## config.mk

```make
export PLATFORM = asap7
export DESIGN_NAME = approx_mul_err_sweep
export DESIGN_NICKNAME = d
export VERILOG_FILES = /design/src/rtl/approx_mul_pkg.sv /design/src/rtl/approx_mul_err_sweep_err_dist.sv /design/src/rtl/approx_mul_err_sweep.sv
export SDC_FILE = /design/constraint.sdc
export NUM_CORES = 1
export LEC_CHECK = 0
export BUFFER_PORTS_ARGS = -buffer_cell BUFx2_ASAP7_75t_R
export CELL_PAD_IN_SITES_DETAIL_PLACEMENT = 0
export CELL_PAD_IN_SITES_GLOBAL_PLACEMENT = 1
export CORE_UTILIZATION = 43
export CORNER = BC
export CTS_CLUSTER_SIZE = 40
export DETAILED_ROUTE_END_ITERATION = 16
export PLACE_DENSITY = 0.84
export SLEW_MARGIN = 20
export SYNTH_ARGS = -nofsm -noshare
export SYNTH_HDL_FRONTEND = slang
export SYNTH_HIERARCHICAL = 1
export SYNTH_MINIMUM_KEEP_SIZE = 0
export SYNTH_SLANG_ARGS = --single-unit
```

## constraint.sdc

```tcl
# times in ps, capacitances in fF
create_clock -name clk -period 605 [get_ports clk]
set_clock_uncertainty 5 [all_clocks]
set_input_delay 60.5 -clock clk [delete_from_list [all_inputs] [get_ports clk]]
set_output_delay 60.5 -clock clk [all_outputs]
set_load 1 [all_outputs]
```

## src/rtl/approx_mul_pkg.sv

```systemverilog
`default_nettype none
// ============================================================================
// Module  : approx_mul_pkg
// Brief   : Shared widths and sweep-state encoding for the approximate
//           multiplier error-characterisation harness.
// Rev     : 1.0  initial release
// ============================================================================
package approx_mul_pkg;

  localparam int W     = 8;      // operand width
  localparam int PW    = 2 * W;  // product / error-distance width
  localparam int ACC_W = 4 * W;  // error-distance sum width (cannot overflow)

  typedef enum logic [1:0] {
    IDLE  = 2'd0,
    RUN   = 2'd1,
    DRAIN = 2'd2,
    DONE  = 2'd3
  } sweep_state_t;

endpackage
`default_nettype wire

```

## src/rtl/approx_mul_err_sweep_err_dist.sv

```systemverilog
`default_nettype none
// ============================================================================
// Module  : err_dist
// Brief   : Stage 1 of the sweep pipeline. Captures an operand pair and the
//           multiplier's product, then registers the absolute distance
//           between the exact product and the sampled one. The operands
//           travel alongside the distance so the worst pair can be recorded.
// Rev     : 1.0  initial release
// ============================================================================
module err_dist #(
  parameter int W = approx_mul_pkg::W
) (
  input  logic           clk,
  input  logic           rst,
  input  logic           in_valid,
  input  logic [W-1:0]   a,
  input  logic [W-1:0]   b,
  input  logic [2*W-1:0] prod,
  output logic           out_valid,
  output logic [2*W-1:0] ed,
  output logic [W-1:0]   ed_a,
  output logic [W-1:0]   ed_b
);

  localparam int c_pw = 2 * W;

  logic            r_cap_v;
  logic [W-1:0]    r_cap_a;
  logic [W-1:0]    r_cap_b;
  logic [c_pw-1:0] r_cap_p;

  logic            r_ed_v;
  logic [c_pw-1:0] r_ed;
  logic [W-1:0]    r_ed_a;
  logic [W-1:0]    r_ed_b;

  logic [c_pw-1:0] w_exact;
  logic [c_pw-1:0] w_ed;

  // Exact product of the captured pair and its unsigned distance to the sample
  always_comb begin
    w_exact = {{W{1'b0}}, r_cap_a} * {{W{1'b0}}, r_cap_b};
    w_ed    = (w_exact >= r_cap_p) ? (w_exact - r_cap_p) : (r_cap_p - w_exact);
  end

  // Capture the pair on sampling cycles, then register its error distance
  always_ff @(posedge clk) begin
    if (rst) begin
      r_cap_v <= 1'b0;
      r_cap_a <= '0;
      r_cap_b <= '0;
      r_cap_p <= '0;
      r_ed_v  <= 1'b0;
      r_ed    <= '0;
      r_ed_a  <= '0;
      r_ed_b  <= '0;
    end else begin
      r_cap_v <= in_valid;
      if (in_valid) begin
        r_cap_a <= a;
        r_cap_b <= b;
        r_cap_p <= prod;
      end
      r_ed_v <= r_cap_v;
      if (r_cap_v) begin
        r_ed   <= w_ed;
        r_ed_a <= r_cap_a;
        r_ed_b <= r_cap_b;
      end
    end
  end

  assign out_valid = r_ed_v;
  assign ed        = r_ed;
  assign ed_a      = r_ed_a;
  assign ed_b      = r_ed_b;

endmodule
`default_nettype wire

```

## src/rtl/approx_mul_err_sweep.sv

```systemverilog
`default_nettype none
// ============================================================================
// Module  : approx_mul_err_sweep
// Brief   : Exhaustive operand sweep around an external combinational
//           approximate multiplier. Drives every (a, b) pair, samples the
//           returned product and accumulates error count, error-distance sum,
//           and the first worst-case pair.
// Rev     : 1.0  initial release
// ============================================================================
module approx_mul_err_sweep
  import approx_mul_pkg::*;
#(
  parameter int W = approx_mul_pkg::W
) (
  input  logic           clk,
  input  logic           rst,
  input  logic           start,
  input  logic           en,
  output logic [W-1:0]   a,
  output logic [W-1:0]   b,
  input  logic [2*W-1:0] prod8,
  output logic           busy,
  output logic           done,
  output logic [2*W:0]   err_cnt,
  output logic [4*W-1:0] sum_ed,
  output logic [2*W-1:0] max_ed,
  output logic [W-1:0]   worst_a,
  output logic [W-1:0]   worst_b
);

  localparam int c_pw    = 2 * W;
  localparam int c_acc_w = 4 * W;
  localparam int c_cw    = 2 * W + 1;

  sweep_state_t     r_state;
  logic [c_pw-1:0]  r_idx;
  logic             r_busy;
  logic             r_done;
  logic             r_drain;

  logic [c_cw-1:0]  r_err_cnt;
  logic [c_acc_w-1:0] r_sum_ed;
  logic [c_pw-1:0]  r_max_ed;
  logic [W-1:0]     r_worst_a;
  logic [W-1:0]     r_worst_b;

  logic             w_accept;
  logic             w_take;
  logic             w_ed_v;
  logic [c_pw-1:0]  w_ed;
  logic [W-1:0]     w_ed_a;
  logic [W-1:0]     w_ed_b;

  // A new sweep may only begin once the previous one has fully retired
  assign w_accept = start && ((r_state == IDLE) || (r_state == DONE));
  // A sample is taken on every enabled RUN cycle
  assign w_take   = (r_state == RUN) && en;

  // The sweep index doubles as the operand register: b varies fastest
  assign a = r_idx[c_pw-1:W];
  assign b = r_idx[W-1:0];

  err_dist #(
    .W (W)
  ) u_err_dist (
    .clk       (clk),
    .rst       (rst),
    .in_valid  (w_take),
    .a         (a),
    .b         (b),
    .prod      (prod8),
    .out_valid (w_ed_v),
    .ed        (w_ed),
    .ed_a      (w_ed_a),
    .ed_b      (w_ed_b)
  );

  // Sweep sequencer: index advance, two-cycle drain and done pulse
  always_ff @(posedge clk) begin
    if (rst) begin
      r_state <= IDLE;
      r_idx   <= '0;
      r_busy  <= 1'b0;
      r_done  <= 1'b0;
      r_drain <= 1'b0;
    end else begin
      r_done <= 1'b0;
      case (r_state)
        IDLE, DONE: begin
          if (w_accept) begin
            r_state <= RUN;
            r_idx   <= '0;
            r_busy  <= 1'b1;
          end
        end
        RUN: begin
          if (en) begin
            r_idx <= r_idx + c_pw'(1);
            if (r_idx == {c_pw{1'b1}}) begin
              r_state <= DRAIN;
              r_drain <= 1'b0;
            end
          end
        end
        DRAIN: begin
          // Two drain cycles retire the last capture and its accumulation
          if (r_drain) begin
            r_state <= DONE;
            r_busy  <= 1'b0;
            r_done  <= 1'b1;
          end else begin
            r_drain <= 1'b1;
          end
        end
        default: begin
          r_state <= IDLE;
          r_busy  <= 1'b0;
        end
      endcase
    end
  end

  // Stage 2: fold each valid error distance into the running statistics
  always_ff @(posedge clk) begin
    if (rst || w_accept) begin
      r_err_cnt <= '0;
      r_sum_ed  <= '0;
      r_max_ed  <= '0;
      r_worst_a <= '0;
      r_worst_b <= '0;
    end else if (w_ed_v) begin
      r_sum_ed <= r_sum_ed + c_acc_w'(w_ed);
      if (w_ed != '0) begin
        r_err_cnt <= r_err_cnt + c_cw'(1);
      end
      // Strict comparison keeps the earliest pair on a tie
      if (w_ed > r_max_ed) begin
        r_max_ed  <= w_ed;
        r_worst_a <= w_ed_a;
        r_worst_b <= w_ed_b;
      end
    end
  end

  assign busy    = r_busy;
  assign done    = r_done;
  assign err_cnt = r_err_cnt;
  assign sum_ed  = r_sum_ed;
  assign max_ed  = r_max_ed;
  assign worst_a = r_worst_a;
  assign worst_b = r_worst_b;

endmodule
`default_nettype wire

```

==> results.sh, run 1 <==
export IMPL_cts_hold_buf=0
export IMPL_wl_m2_mm=1.48
export IMPL_regArea_um2=49.0
export IMPL_dieHeight_um=22.3
export IMPL_status="finished clean"
export IMPL_synthXorXnorAreaFrac=0.0971
export IMPL_r2r_slack_ps=1
export IMPL_cp_end_kind="flip-flop"
export IMPL_syn_to_final_growth_pct=11.7
export IMPL_ant_nets=0
export IMPL_drc=0
export IMPL_max_cap_violations=0
export IMPL_grt_ovfl_total=0
export IMPL_critPathLaunchType="flip-flop"
export IMPL_p_leak_nw=146
export IMPL_dr_pass1_iters=4
export IMPL_synthArstFlopShare=0
export IMPL_clock_root_buffer="BUFx4"
export IMPL_fill_cells=2095
export IMPL_htreeDepth=4
export IMPL_slew_violations=0
export IMPL_antenna_cells=0
export IMPL_r2r_start="u_err_dist/r_cap_a[3]"
export IMPL_tns_ps=0
export IMPL_synth_top_area_share=0.277
export IMPL_multiInputGateArea_um2=111
export IMPL_synth_compound_area_frac=0.195
export IMPL_clock_sinks=168
export IMPL_initial_utilization=0.438
export IMPL_gp_congestion=0.606
export IMPL_synthAdderAreaFrac=0.0702
export IMPL_worst_path_max_fanout=8
export IMPL_final_util=0.489
export IMPL_dp_final_hpwl_mm=2.79
export IMPL_post_route_period_util=0.998
export IMPL_worst_ep_required_time_ps=660
export IMPL_core_um2=405
export IMPL_wirelength_mm=3.62
export IMPL_cts_tree="done"
export IMPL_path_class="reg -> reg"
export IMPL_grt_max_degree=82
export IMPL_layout_commonest_cell="INVx1"
export IMPL_synthCells=1451
export IMPL_viasPerCell=7.17
export IMPL_worstRegToRegCells=22
export IMPL_hp_class="in -> reg"
export IMPL_vdd_drop_max_v=0.00308
export IMPL_syn_area_per_cell_um2=0.122
export IMPL_grt_pass1_vias=11756
export IMPL_finalPower_mw=1.23
export IMPL_numPortBuffers=118
export IMPL_worst_pin_slew_ps=234
export IMPL_r2r_end="u_err_dist/ed[13]"
export IMPL_ys_ff_latch=168
export IMPL_final_cell_mix="INVx1 (212), DFFHQNx1 (164), NAND2x1 (130)"
export IMPL_cellPowerDensity_nw_per_um2=6220
export IMPL_grt_pass1_wl_mm=5.75
export IMPL_synth_top_area_cell="DFFHQNx1"
export IMPL_synthTopCellsByArea="DFFHQNx1 (28%), OA211x2 (7.0%), NAND2x1 (6.4%)"
export IMPL_ys_warn_count=33
export IMPL_netlist_area_um2=177
export IMPL_hold_end="u_err_dist/r_cap_p[14]"
export IMPL_nNetsFinal=1660
export IMPL_post_route_min_period_ps=604
export IMPL_rows=74
export IMPL_ys_flop_type="DFFHQNx1"
export IMPL_fmax_ghz=1.66
export IMPL_dieWidth_um=22.3
export IMPL_fin_ws_ps=1.48
export IMPL_final_layout_size_suffix_gt1_frac=0.420
export IMPL_vias=12646
export IMPL_clock_latency_ps=66
export IMPL_slew_headroom=0.268
export IMPL_wl_m4_um=244
export IMPL_numCtsBuffers=17
export IMPL_pre_cts_slack_ps=-10.3
export IMPL_drt_initial_drc_count=339
export IMPL_holdPathStages=2
export IMPL_synth_simple_gate_area_frac=0.263
export IMPL_clockBufferDepth=2
export IMPL_top_layer_used="M5"
export IMPL_rsz0062_at_grt="yes"
export IMPL_wl_m3_mm=1.82
export IMPL_die_area_um2=497
export IMPL_io_pins=119
export IMPL_crit_arrival_ps=658
export IMPL_hold_start="prod8[14]"
export IMPL_ys_types=51
export IMPL_finalHoldViolCount=0
export IMPL_post_dp_cell_area_um2=189
export IMPL_ys_seq_area_frac=0.277
export IMPL_syn_num_nets=1508
export IMPL_wl_per_cell_um=2.05
export IMPL_setup_viol=0
export IMPL_grt_usage=0.0881
export IMPL_synth_comb_area_leader="simple AND/OR/NAND/NOR gates"
export IMPL_design_area_um2=198
export IMPL_clk_pin_slew_ps=15
==> power by group <==
group	switching [mW]	leakage, nW	internal [mW]
clock	0.188	5.42	0.232
combinational	0.174	112	0.179
sequential	0.0159	27.8	0.441
total	0.378	146	0.852
==> repair_timing <==
action,in CTS,in global routing
pin swaps,5,25
endpoints found under the setup margin,11,15
setup buffers,4,13
gates resized for setup,2,7
gates cloned,2,0
==> worst max-delay path by stage <==
stage / slack (ps) / end / from / cells after the start
after floorplan: -2 / u_err_dist/ed[9] / u_err_dist/r_cap_a[1] / 26
after global placement: -5 / u_err_dist/ed[8] / u_err_dist/r_cap_b[2] / 20
after detailed placement: -10 / u_err_dist/ed[8] / u_err_dist/r_cap_b[2] / 20
after CTS: 1 / u_err_dist/ed[13] / u_err_dist/r_cap_b[3] / 21
after global routing: -14 / u_err_dist/ed[13] / u_err_dist/r_cap_b[3] / 23
final: 1 / u_err_dist/ed[13] / u_err_dist/r_cap_a[3] / 22
==> per-stage QoR <==
stage / instances / hold WS [ps]
3_3_place_gp: 1713 / 37.1
5_1_grt: 1764 / 1.65
6_report: 1764 / 8.06
3_5_place_dp: 1713 / 37.2
2_1_floorplan: 1451 / 35.3
4_1_cts: 1751 / 4.59
==> per-layer routing <==
layer	up-vias	GRT usage
M1	5030	-
M2	6989	0.203
M3	542	0.183
M4	85	0.0230
M5	0	0.0167
M6	0	0
M7	-	0
==> synthesized netlist by cell type (4+ instances only) <==
cell and instances:
INVx1 213, OR2x2 43, AOI21x1 21, MAJx2 36, AND4x1 9, INVx2 5
OR5x1 10, FAx1 37, BUFx3 10, OR2x4 4, OAI21x1 28, OR4x1 15
BUFx6f 14, AND2x2 75, XOR2x2 36, AND3x1 62, NAND2x1 130, OA21x2 41
AO22x1 8, AO21x1 48, AO32x1 4, OA211x2 107, XNOR2x1 12, BUFx2 48
AOI211x1 11, NOR2x1 86, OR3x1 48, AND5x1 10, BUFx4f 4, AO221x1 11
DFFHQNx1 168, XNOR2x2 57, NOR3x1 8
==> worst max-delay path: stages, from the launching register on <==
cell and delay, ps:
DFFHQNx1 41, BUFx6f 20, NOR2x1 16, FAx1 46, XOR2x2 34, FAx1 46
FAx1 24, INVx1 16, FAx1 20, INVx1 18, FAx1 26, BUFx3 19
XNOR2x2 21, XNOR2x2 28, OA211x2 23, AO21x1 18, AND2x2 15, AO32x1 23
OA211x2 32, AO21x2 28, OA211x2 32, OR4x1 27, AND3x1 13
==> kinds of logic (layout without fill, tap and decap cells) <==
logic type / Yosys count / after routing
xor gates and xnor gates: 106 / 106
DFF: 168 / 168
buffers and inverters: 297 / 460
adders and majority gates: 74 / 74
AOI/OAI and AO/OA: 296 / 298
and+or+nand+nor: 510 / 510
==> cell type report <==
cell class	instances	share of cell area
Multi-Input combinational cell	988	0.561
Sequential cell	168	0.248
Timing Repair Buffer	210	0.0879
Inverter	218	0.0486
Clock buffer	22	0.0236
Tap cell	148	0.0218
Clock inverter	10	0.00892
==> sequential cells by signal, summed over array words and instances (netlist names), 16 cells and up <==
| name | count |
|---|---|
| u_err_dist/r_cap_p | 16 |
| u_err_dist/ed | 16 |
| sum_ed | 32 |
| max_ed | 16 |
| r_idx | 16 |
| err_cnt | 17 |
(Power assumes the default switching activity.)
==> run 2: changes to the inputs <==
--- a/config.mk
+++ b/config.mk
@@ -8,6 +8,7 @@
 export BUFFER_PORTS_ARGS = -buffer_cell BUFx2_ASAP7_75t_R
 export CELL_PAD_IN_SITES_DETAIL_PLACEMENT = 0
 export CELL_PAD_IN_SITES_GLOBAL_PLACEMENT = 1
+export CORE_ASPECT_RATIO = 1.2
 export CORE_UTILIZATION = 43
 export CORNER = BC
 export CTS_CLUSTER_SIZE = 40
==> run 2 against run 1 <==
Clock power rose by 26%; cell count is 2.3% higher; sequential power is essentially flat; count of clock-buffer cells in the layout decreased by 3; critical path type unchanged; die area about the same; sequential cell count stayed put; worst hold slack better by 3.8 ps; sequential share of layout area is 0.53 points lower.
==> results.sh, run 2 (synthesis gave the netlist of run 1 again) <==
export IMPL_status="finished clean"
export IMPL_die_area_um2=497
export IMPL_grt_ovfl_total=0
export IMPL_drt_initial_drc_count=234
export IMPL_share_seq_of_total_power=0.337
export IMPL_post_dp_cell_area_um2=191
export IMPL_antenna_cells=0
export IMPL_grt_usage=0.0881
export IMPL_rows=82
export IMPL_post_route_period_util=0.983
export IMPL_p_leak_nw=150
export IMPL_r2r_start="u_err_dist/r_cap_a[5]"
export IMPL_pwr_share_comb=0.271
export IMPL_slew_violations=0
export IMPL_grt_pass1_vias=11805
export IMPL_wirelength_mm=3.60
export IMPL_vdd_drop_max_v=0.00352
export IMPL_finalHoldViolCount=0
export IMPL_design_area_um2=202
export IMPL_rsz0062_at_grt="yes"
export IMPL_finalPower_mw=1.36
export IMPL_final_util=0.494
export IMPL_max_cap_violations=0
export IMPL_cp_end_kind="flip-flop"
export IMPL_core_um2=409
export IMPL_largest_reg_flops=32
export IMPL_grt_max_degree=72
export IMPL_hp_class="in -> reg"
export IMPL_ant_nets=0
export IMPL_syn_to_final_growth_pct=14.1
export IMPL_clockBufferDepth=2
export IMPL_critPathLaunch="u_err_dist/r_cap_a[5]"
export IMPL_final_layout_size_suffix_gt1_frac=0.428
export IMPL_clock_root_buffer="BUFx8"
export IMPL_sw_frac_of_total=0.306
export IMPL_worst_path_max_fanout=9
export IMPL_cts_hold_buf=0
export IMPL_dieHeight_um=24.2
export IMPL_final_cell_mix="INVx1 (211), DFFHQNx1 (167), NAND2x1 (130)"
export IMPL_cts_tree="done"
export IMPL_crit_arrival_ps=645
export IMPL_clock_sinks=168
export IMPL_io_pins=119
export IMPL_worst_ep_required_time_ps=655
export IMPL_numCtsBuffers=17
export IMPL_grt_pass1_wl_mm=5.73
export IMPL_initial_utilization=0.433
export IMPL_fin_cells=1804
export IMPL_critPathLaunchType="flip-flop"
export IMPL_power_frac_clock=0.393
export IMPL_viasPerCell=7.00
export IMPL_layout_commonest_cell="INVx1"
export IMPL_gp_congestion=0.588
export IMPL_pre_cts_slack_ps=-18.5
export IMPL_numPortBuffers=118
export IMPL_regArea_um2=49.0
export IMPL_p_switching_uw=416
export IMPL_path_class="reg -> reg"
export IMPL_fill_cells=2111
export IMPL_tns_ps=0
export IMPL_whs_ps=11.9
export IMPL_clock_latency_ps=63
export IMPL_hold_start="prod8[4]"
export IMPL_post_route_min_period_ps=595
export IMPL_multiInputGateArea_um2=111
export IMPL_dp_final_hpwl_mm=2.83
export IMPL_cellPowerDensity_nw_per_um2=6710
export IMPL_fin_ws_ps=10.1
export IMPL_worst_pin_slew_ps=217
export IMPL_dieWidth_um=20.5
export IMPL_drc=0
export IMPL_nNetsFinal=1684
export IMPL_clk_pin_slew_ps=13
export IMPL_setup_viol=0
export IMPL_vias=12620
export IMPL_wl_per_cell_um=1.99
export IMPL_fmax_ghz=1.68
export IMPL_dp_cells=1742
export IMPL_slew_headroom=0.323
export IMPL_p_int_uw=940
export IMPL_htreeDepth=4
export IMPL_dr_pass1_iters=4
==> run 2: repair_timing <==
item                                    4_1_cts  5_1_grt
cloned                                        1        0
pin swaps                                    28       15
setup buffers                                26        4
gates resized for setup                       7        1
endpoints found under the setup margin       15       15
==> run 2: final timing paths <==
| path | slack (ps) | cells past startpoint | to |
|---|---|---|---|
| min reg2reg | 39 | 1 | u_err_dist/ed[0] |
| max | 10 | 22 | u_err_dist/ed[14] |
| min | 12 | 2 | u_err_dist/r_cap_p[4] |
| max reg2reg | 10 | 22 | u_err_dist/ed[14] |
==> run 2: power by group through the flow <==
stage	sequential [mW]	combinational, mW	clock, mW
3_3_place_gp	0.470	0.346	0
5_1_grt	0.457	0.382	0.553
6_report	0.456	0.367	0.532
3_5_place_dp	0.470	0.348	0
4_1_cts	0.457	0.367	0.539
2_1_floorplan	0.465	0.306	0
==> run 2: layer usage <==
metal / wire length [um] / track usage / part of all wire
M6: 0 / 0 / 0
M2: 1360 / 0.189 / 0.38
M4: 219 / 0.0213 / 0.061
M7: 0 / 0 / 0
M5: 96 / 0.0214 / 0.027
M3: 1920 / 0.194 / 0.53
==> run 2: final cells by class <==
| cell class | count | area share |
|---|---|---|
| flip-flops and latches | 168 | 0.243 |
| clock inverters | 13 | 0.0114 |
| clock buffers | 19 | 0.0296 |
| repair buffers | 235 | 0.0953 |
| multi-input cells | 987 | 0.550 |
| inverters | 218 | 0.0477 |
| well taps | 164 | 0.0237 |
==> run 2: worst max-delay path, cell delays in order, from the launching register on <==
cell and delay [ps]:
DFFHQNx1 46, BUFx6f 21, NOR2x1 14, FAx1 38, INVx1 13, FAx1 31
INVx1 15, FAx1 29, INVx1 13, FAx1 51, OR2x2 28, OA211x2 30
OA21x2 16, OR3x1 23, AO32x1 30, OAI22x1 17, AND5x1 32, OA211x2 25
AOI21x1 18, BUFx3 21, OR4x1 28, AND4x1 14, OR3x1 20
==> run 3: changes to the inputs <==
--- a/config.mk
+++ b/config.mk
@@ -5,7 +5,7 @@
 export SDC_FILE = /design/constraint.sdc
 export NUM_CORES = 1
 export LEC_CHECK = 0
-export BUFFER_PORTS_ARGS = -buffer_cell BUFx2_ASAP7_75t_R
+export BUFFER_PORTS_ARGS = -buffer_cell BUFx3_ASAP7_75t_R
 export CELL_PAD_IN_SITES_DETAIL_PLACEMENT = 0
 export CELL_PAD_IN_SITES_GLOBAL_PLACEMENT = 1
 export CORE_ASPECT_RATIO = 1.2
==> run 3 against run 2 <==
The run now ends with negative setup slack unresolved; combinational power hardly changed; sequential power hardly changed; worst setup slack got worse by 15 ps; die area stayed put; global-route usage hardly changed; count of clock-buffer cells in the layout stayed put; clock power decreased by 5.8%; utilization up 0.42 points; cell count grew 0.22%; critical path type unchanged; critical endpoint unchanged; largest power group unchanged.
==> results.sh, run 3 (synthesis gave the netlist of run 1 again) <==
export IMPL_vias=12461
export IMPL_cp_depth=23
export IMPL_dr_pass1_iters=4
export IMPL_r2r_slack_ps=-5
export IMPL_post_route_period_util=1.01
export IMPL_finalHoldViolCount=0
export IMPL_clock_sinks=168
export IMPL_cts_hold_buf=0
export IMPL_crit_family="compound AO/OA/AOI/OAI gates"
export IMPL_fmax_ghz=1.64
export IMPL_post_route_min_period_ps=610
export IMPL_crit_chain="BUFx3 > NOR2x1 > XOR2x2 > XNOR2x2 > XNOR2x2 > XOR2x2 > FAx1 > FAx1 > INVx1 > FAx1 > INVx1 > AOI211x1 > OA21x2 > OR3x1 > OA21x2 > OA33x2 > AO32x1 > OA211x2 > AO21x2 > BUFx3 > AO221x1 > AND4x1 > OR3x1"
export IMPL_worstRegToRegCells=23
export IMPL_numCtsBuffers=17
export IMPL_r2r_start="u_err_dist/r_cap_b[4]"
export IMPL_grt_pass1_vias=11923
export IMPL_syn_to_final_growth_pct=15.0
export IMPL_dp_cells=1743
export IMPL_clk_pin_slew_ps=13
export IMPL_path_class="reg -> reg"
export IMPL_final_layout_size_suffix_gt1_frac=0.428
export IMPL_grt_ovfl_total=0
export IMPL_nNetsFinal=1689
export IMPL_io_pins=119
export IMPL_clockBufferDepth=2
export IMPL_dp_final_hpwl_mm=2.81
export IMPL_vdd_drop_max_v=0.00305
export IMPL_setup_viol=7
export IMPL_worst_ep_required_time_ps=655
export IMPL_antenna_cells=0
export IMPL_cp_end_kind="flip-flop"
export IMPL_gp_congestion=0.597
export IMPL_drc=0
export IMPL_hp_class="in -> reg"
export IMPL_crit_arrival_ps=661
export IMPL_worst_pin_slew_ps=217
export IMPL_viasPerCell=6.89
export IMPL_hold_end="u_err_dist/r_cap_p[2]"
export IMPL_ant_nets=0
export IMPL_cp_num_buf_inv=4
export IMPL_grt_usage=0.0878
export IMPL_crit_top_cell="FAx1"
export IMPL_holdPathStages=2
export IMPL_fin_ws_ps=-5.35
export IMPL_core_um2=409
export IMPL_rsz0062_at_grt="yes"
export IMPL_final_cell_mix="BUFx3 (234), INVx1 (212), DFFHQNx1 (167)"
export IMPL_critPathLaunchType="flip-flop"
export IMPL_layout_commonest_cell="BUFx3"
export IMPL_numPortBuffers=118
export IMPL_rows=82
export IMPL_tns_ps=-10.6
export IMPL_max_cap_violations=0
export IMPL_clock_root_buffer="BUFx8"
export IMPL_worst_path_max_fanout=6
export IMPL_wirelength_mm=3.57
export IMPL_initial_utilization=0.433
export IMPL_slew_headroom=0.321
export IMPL_slowest_delay_ps=51
export IMPL_largest_reg_flops=32
export IMPL_wl_per_cell_um=1.98
export IMPL_grt_max_degree=69
export IMPL_htreeDepth=4
export IMPL_slew_violations=0
export IMPL_p_leak_nw=153
export IMPL_dieWidth_um=20.5
export IMPL_die_area_um2=497
export IMPL_grt_pass1_wl_mm=5.74
export IMPL_drt_initial_drc_count=247
export IMPL_worst_path_max_delay_cell="DFFHQNx2"
export IMPL_violations="negative setup slack"
export IMPL_cts_tree="done"
export IMPL_cellPowerDensity_nw_per_um2=6520
export IMPL_status="complete, but fails checks"
export IMPL_hold_start="prod8[2]"
export IMPL_clock_latency_ps=69
export IMPL_dieHeight_um=24.2
export IMPL_r2r_end="u_err_dist/ed[14]"
export IMPL_fin_cells=1808
run 3: cell count changes in the layout (fill, tap and decap cells not counted), moves of 2 or more:
cell / delta
INVx3: +3
INVx8: -3
BUFx4f: -2
BUFx3: +125
CKINVDCx5p33: +2
BUFx2: -117
run 3: cell type report:
type	count	area, um2
Clock buffer	19	5.82
Clock inverter	12	2.13
Fill cell	2100	205
Inverter	218	9.62
Multi-Input combinational cell	987	111
Sequential cell	168	49.0
Tap cell	164	4.78
Timing Repair Buffer	240	21.3
run 3: layer usage:
layer	track usage	vias to the layer above	wire, um
M3	0.194	493	1890
M6	0	0	0
M1	-	5086	-
M7	0	-	0
M4	0.0205	75	227
M2	0.188	6807	1360
M5	0.0211	0	91
run 3: report_power, final:
group / leakage [nW] / switching, mW / internal (mW)
clock: 6.92 / 0.207 / 0.295
combinational: 119 / 0.177 / 0.193
sequential: 27.7 / 0.0150 / 0.442
run 3: how the worst max path moves through the flow:
| stage | startpoint | endpoint | slack [ps] |
|---|---|---|---|
| floorplan | u_err_dist/r_cap_a[1] | u_err_dist/ed[9] | -2 |
| CTS | u_err_dist/r_cap_a[0] | u_err_dist/ed[14] | 0.2 |
| finish | u_err_dist/r_cap_b[4] | u_err_dist/ed[14] | -5 |
| detailed placement | u_err_dist/r_cap_b[5] | u_err_dist/ed[8] | -17 |
| global route | u_err_dist/r_cap_b[2] | u_err_dist/ed[14] | -23 |
| global placement | u_err_dist/r_cap_b[5] | u_err_dist/ed[8] | -14 |
run 3: stage by stage:
| stage | cell area, um2 | hold WS [ps] | total power, mW | utilization | worst slack [ps] |
|---|---|---|---|---|---|
| finish | 204 | 4.53 | 1.33 | 0.498 | -5.35 |
| global route | 204 | 2.60 | 1.36 | 0.498 | -22.7 |
| CTS | 202 | 6.50 | 1.33 | 0.495 | 0.157 |
| detailed placement | 192 | 37.9 | 0.820 | 0.471 | -17.4 |
| global placement | 192 | 37.7 | 0.817 | 0.471 | -14.1 |
| floorplan | 177 | 35.3 | 0.772 | - | -1.57 |
run 3: what timing repair did:
action                                  in CTS  in global routing
cloned                                       1                  0
pin swaps                                   18                 19
gates resized for setup                      6                  1
setup buffers                               18                 15
endpoints found under the setup margin      11                 15
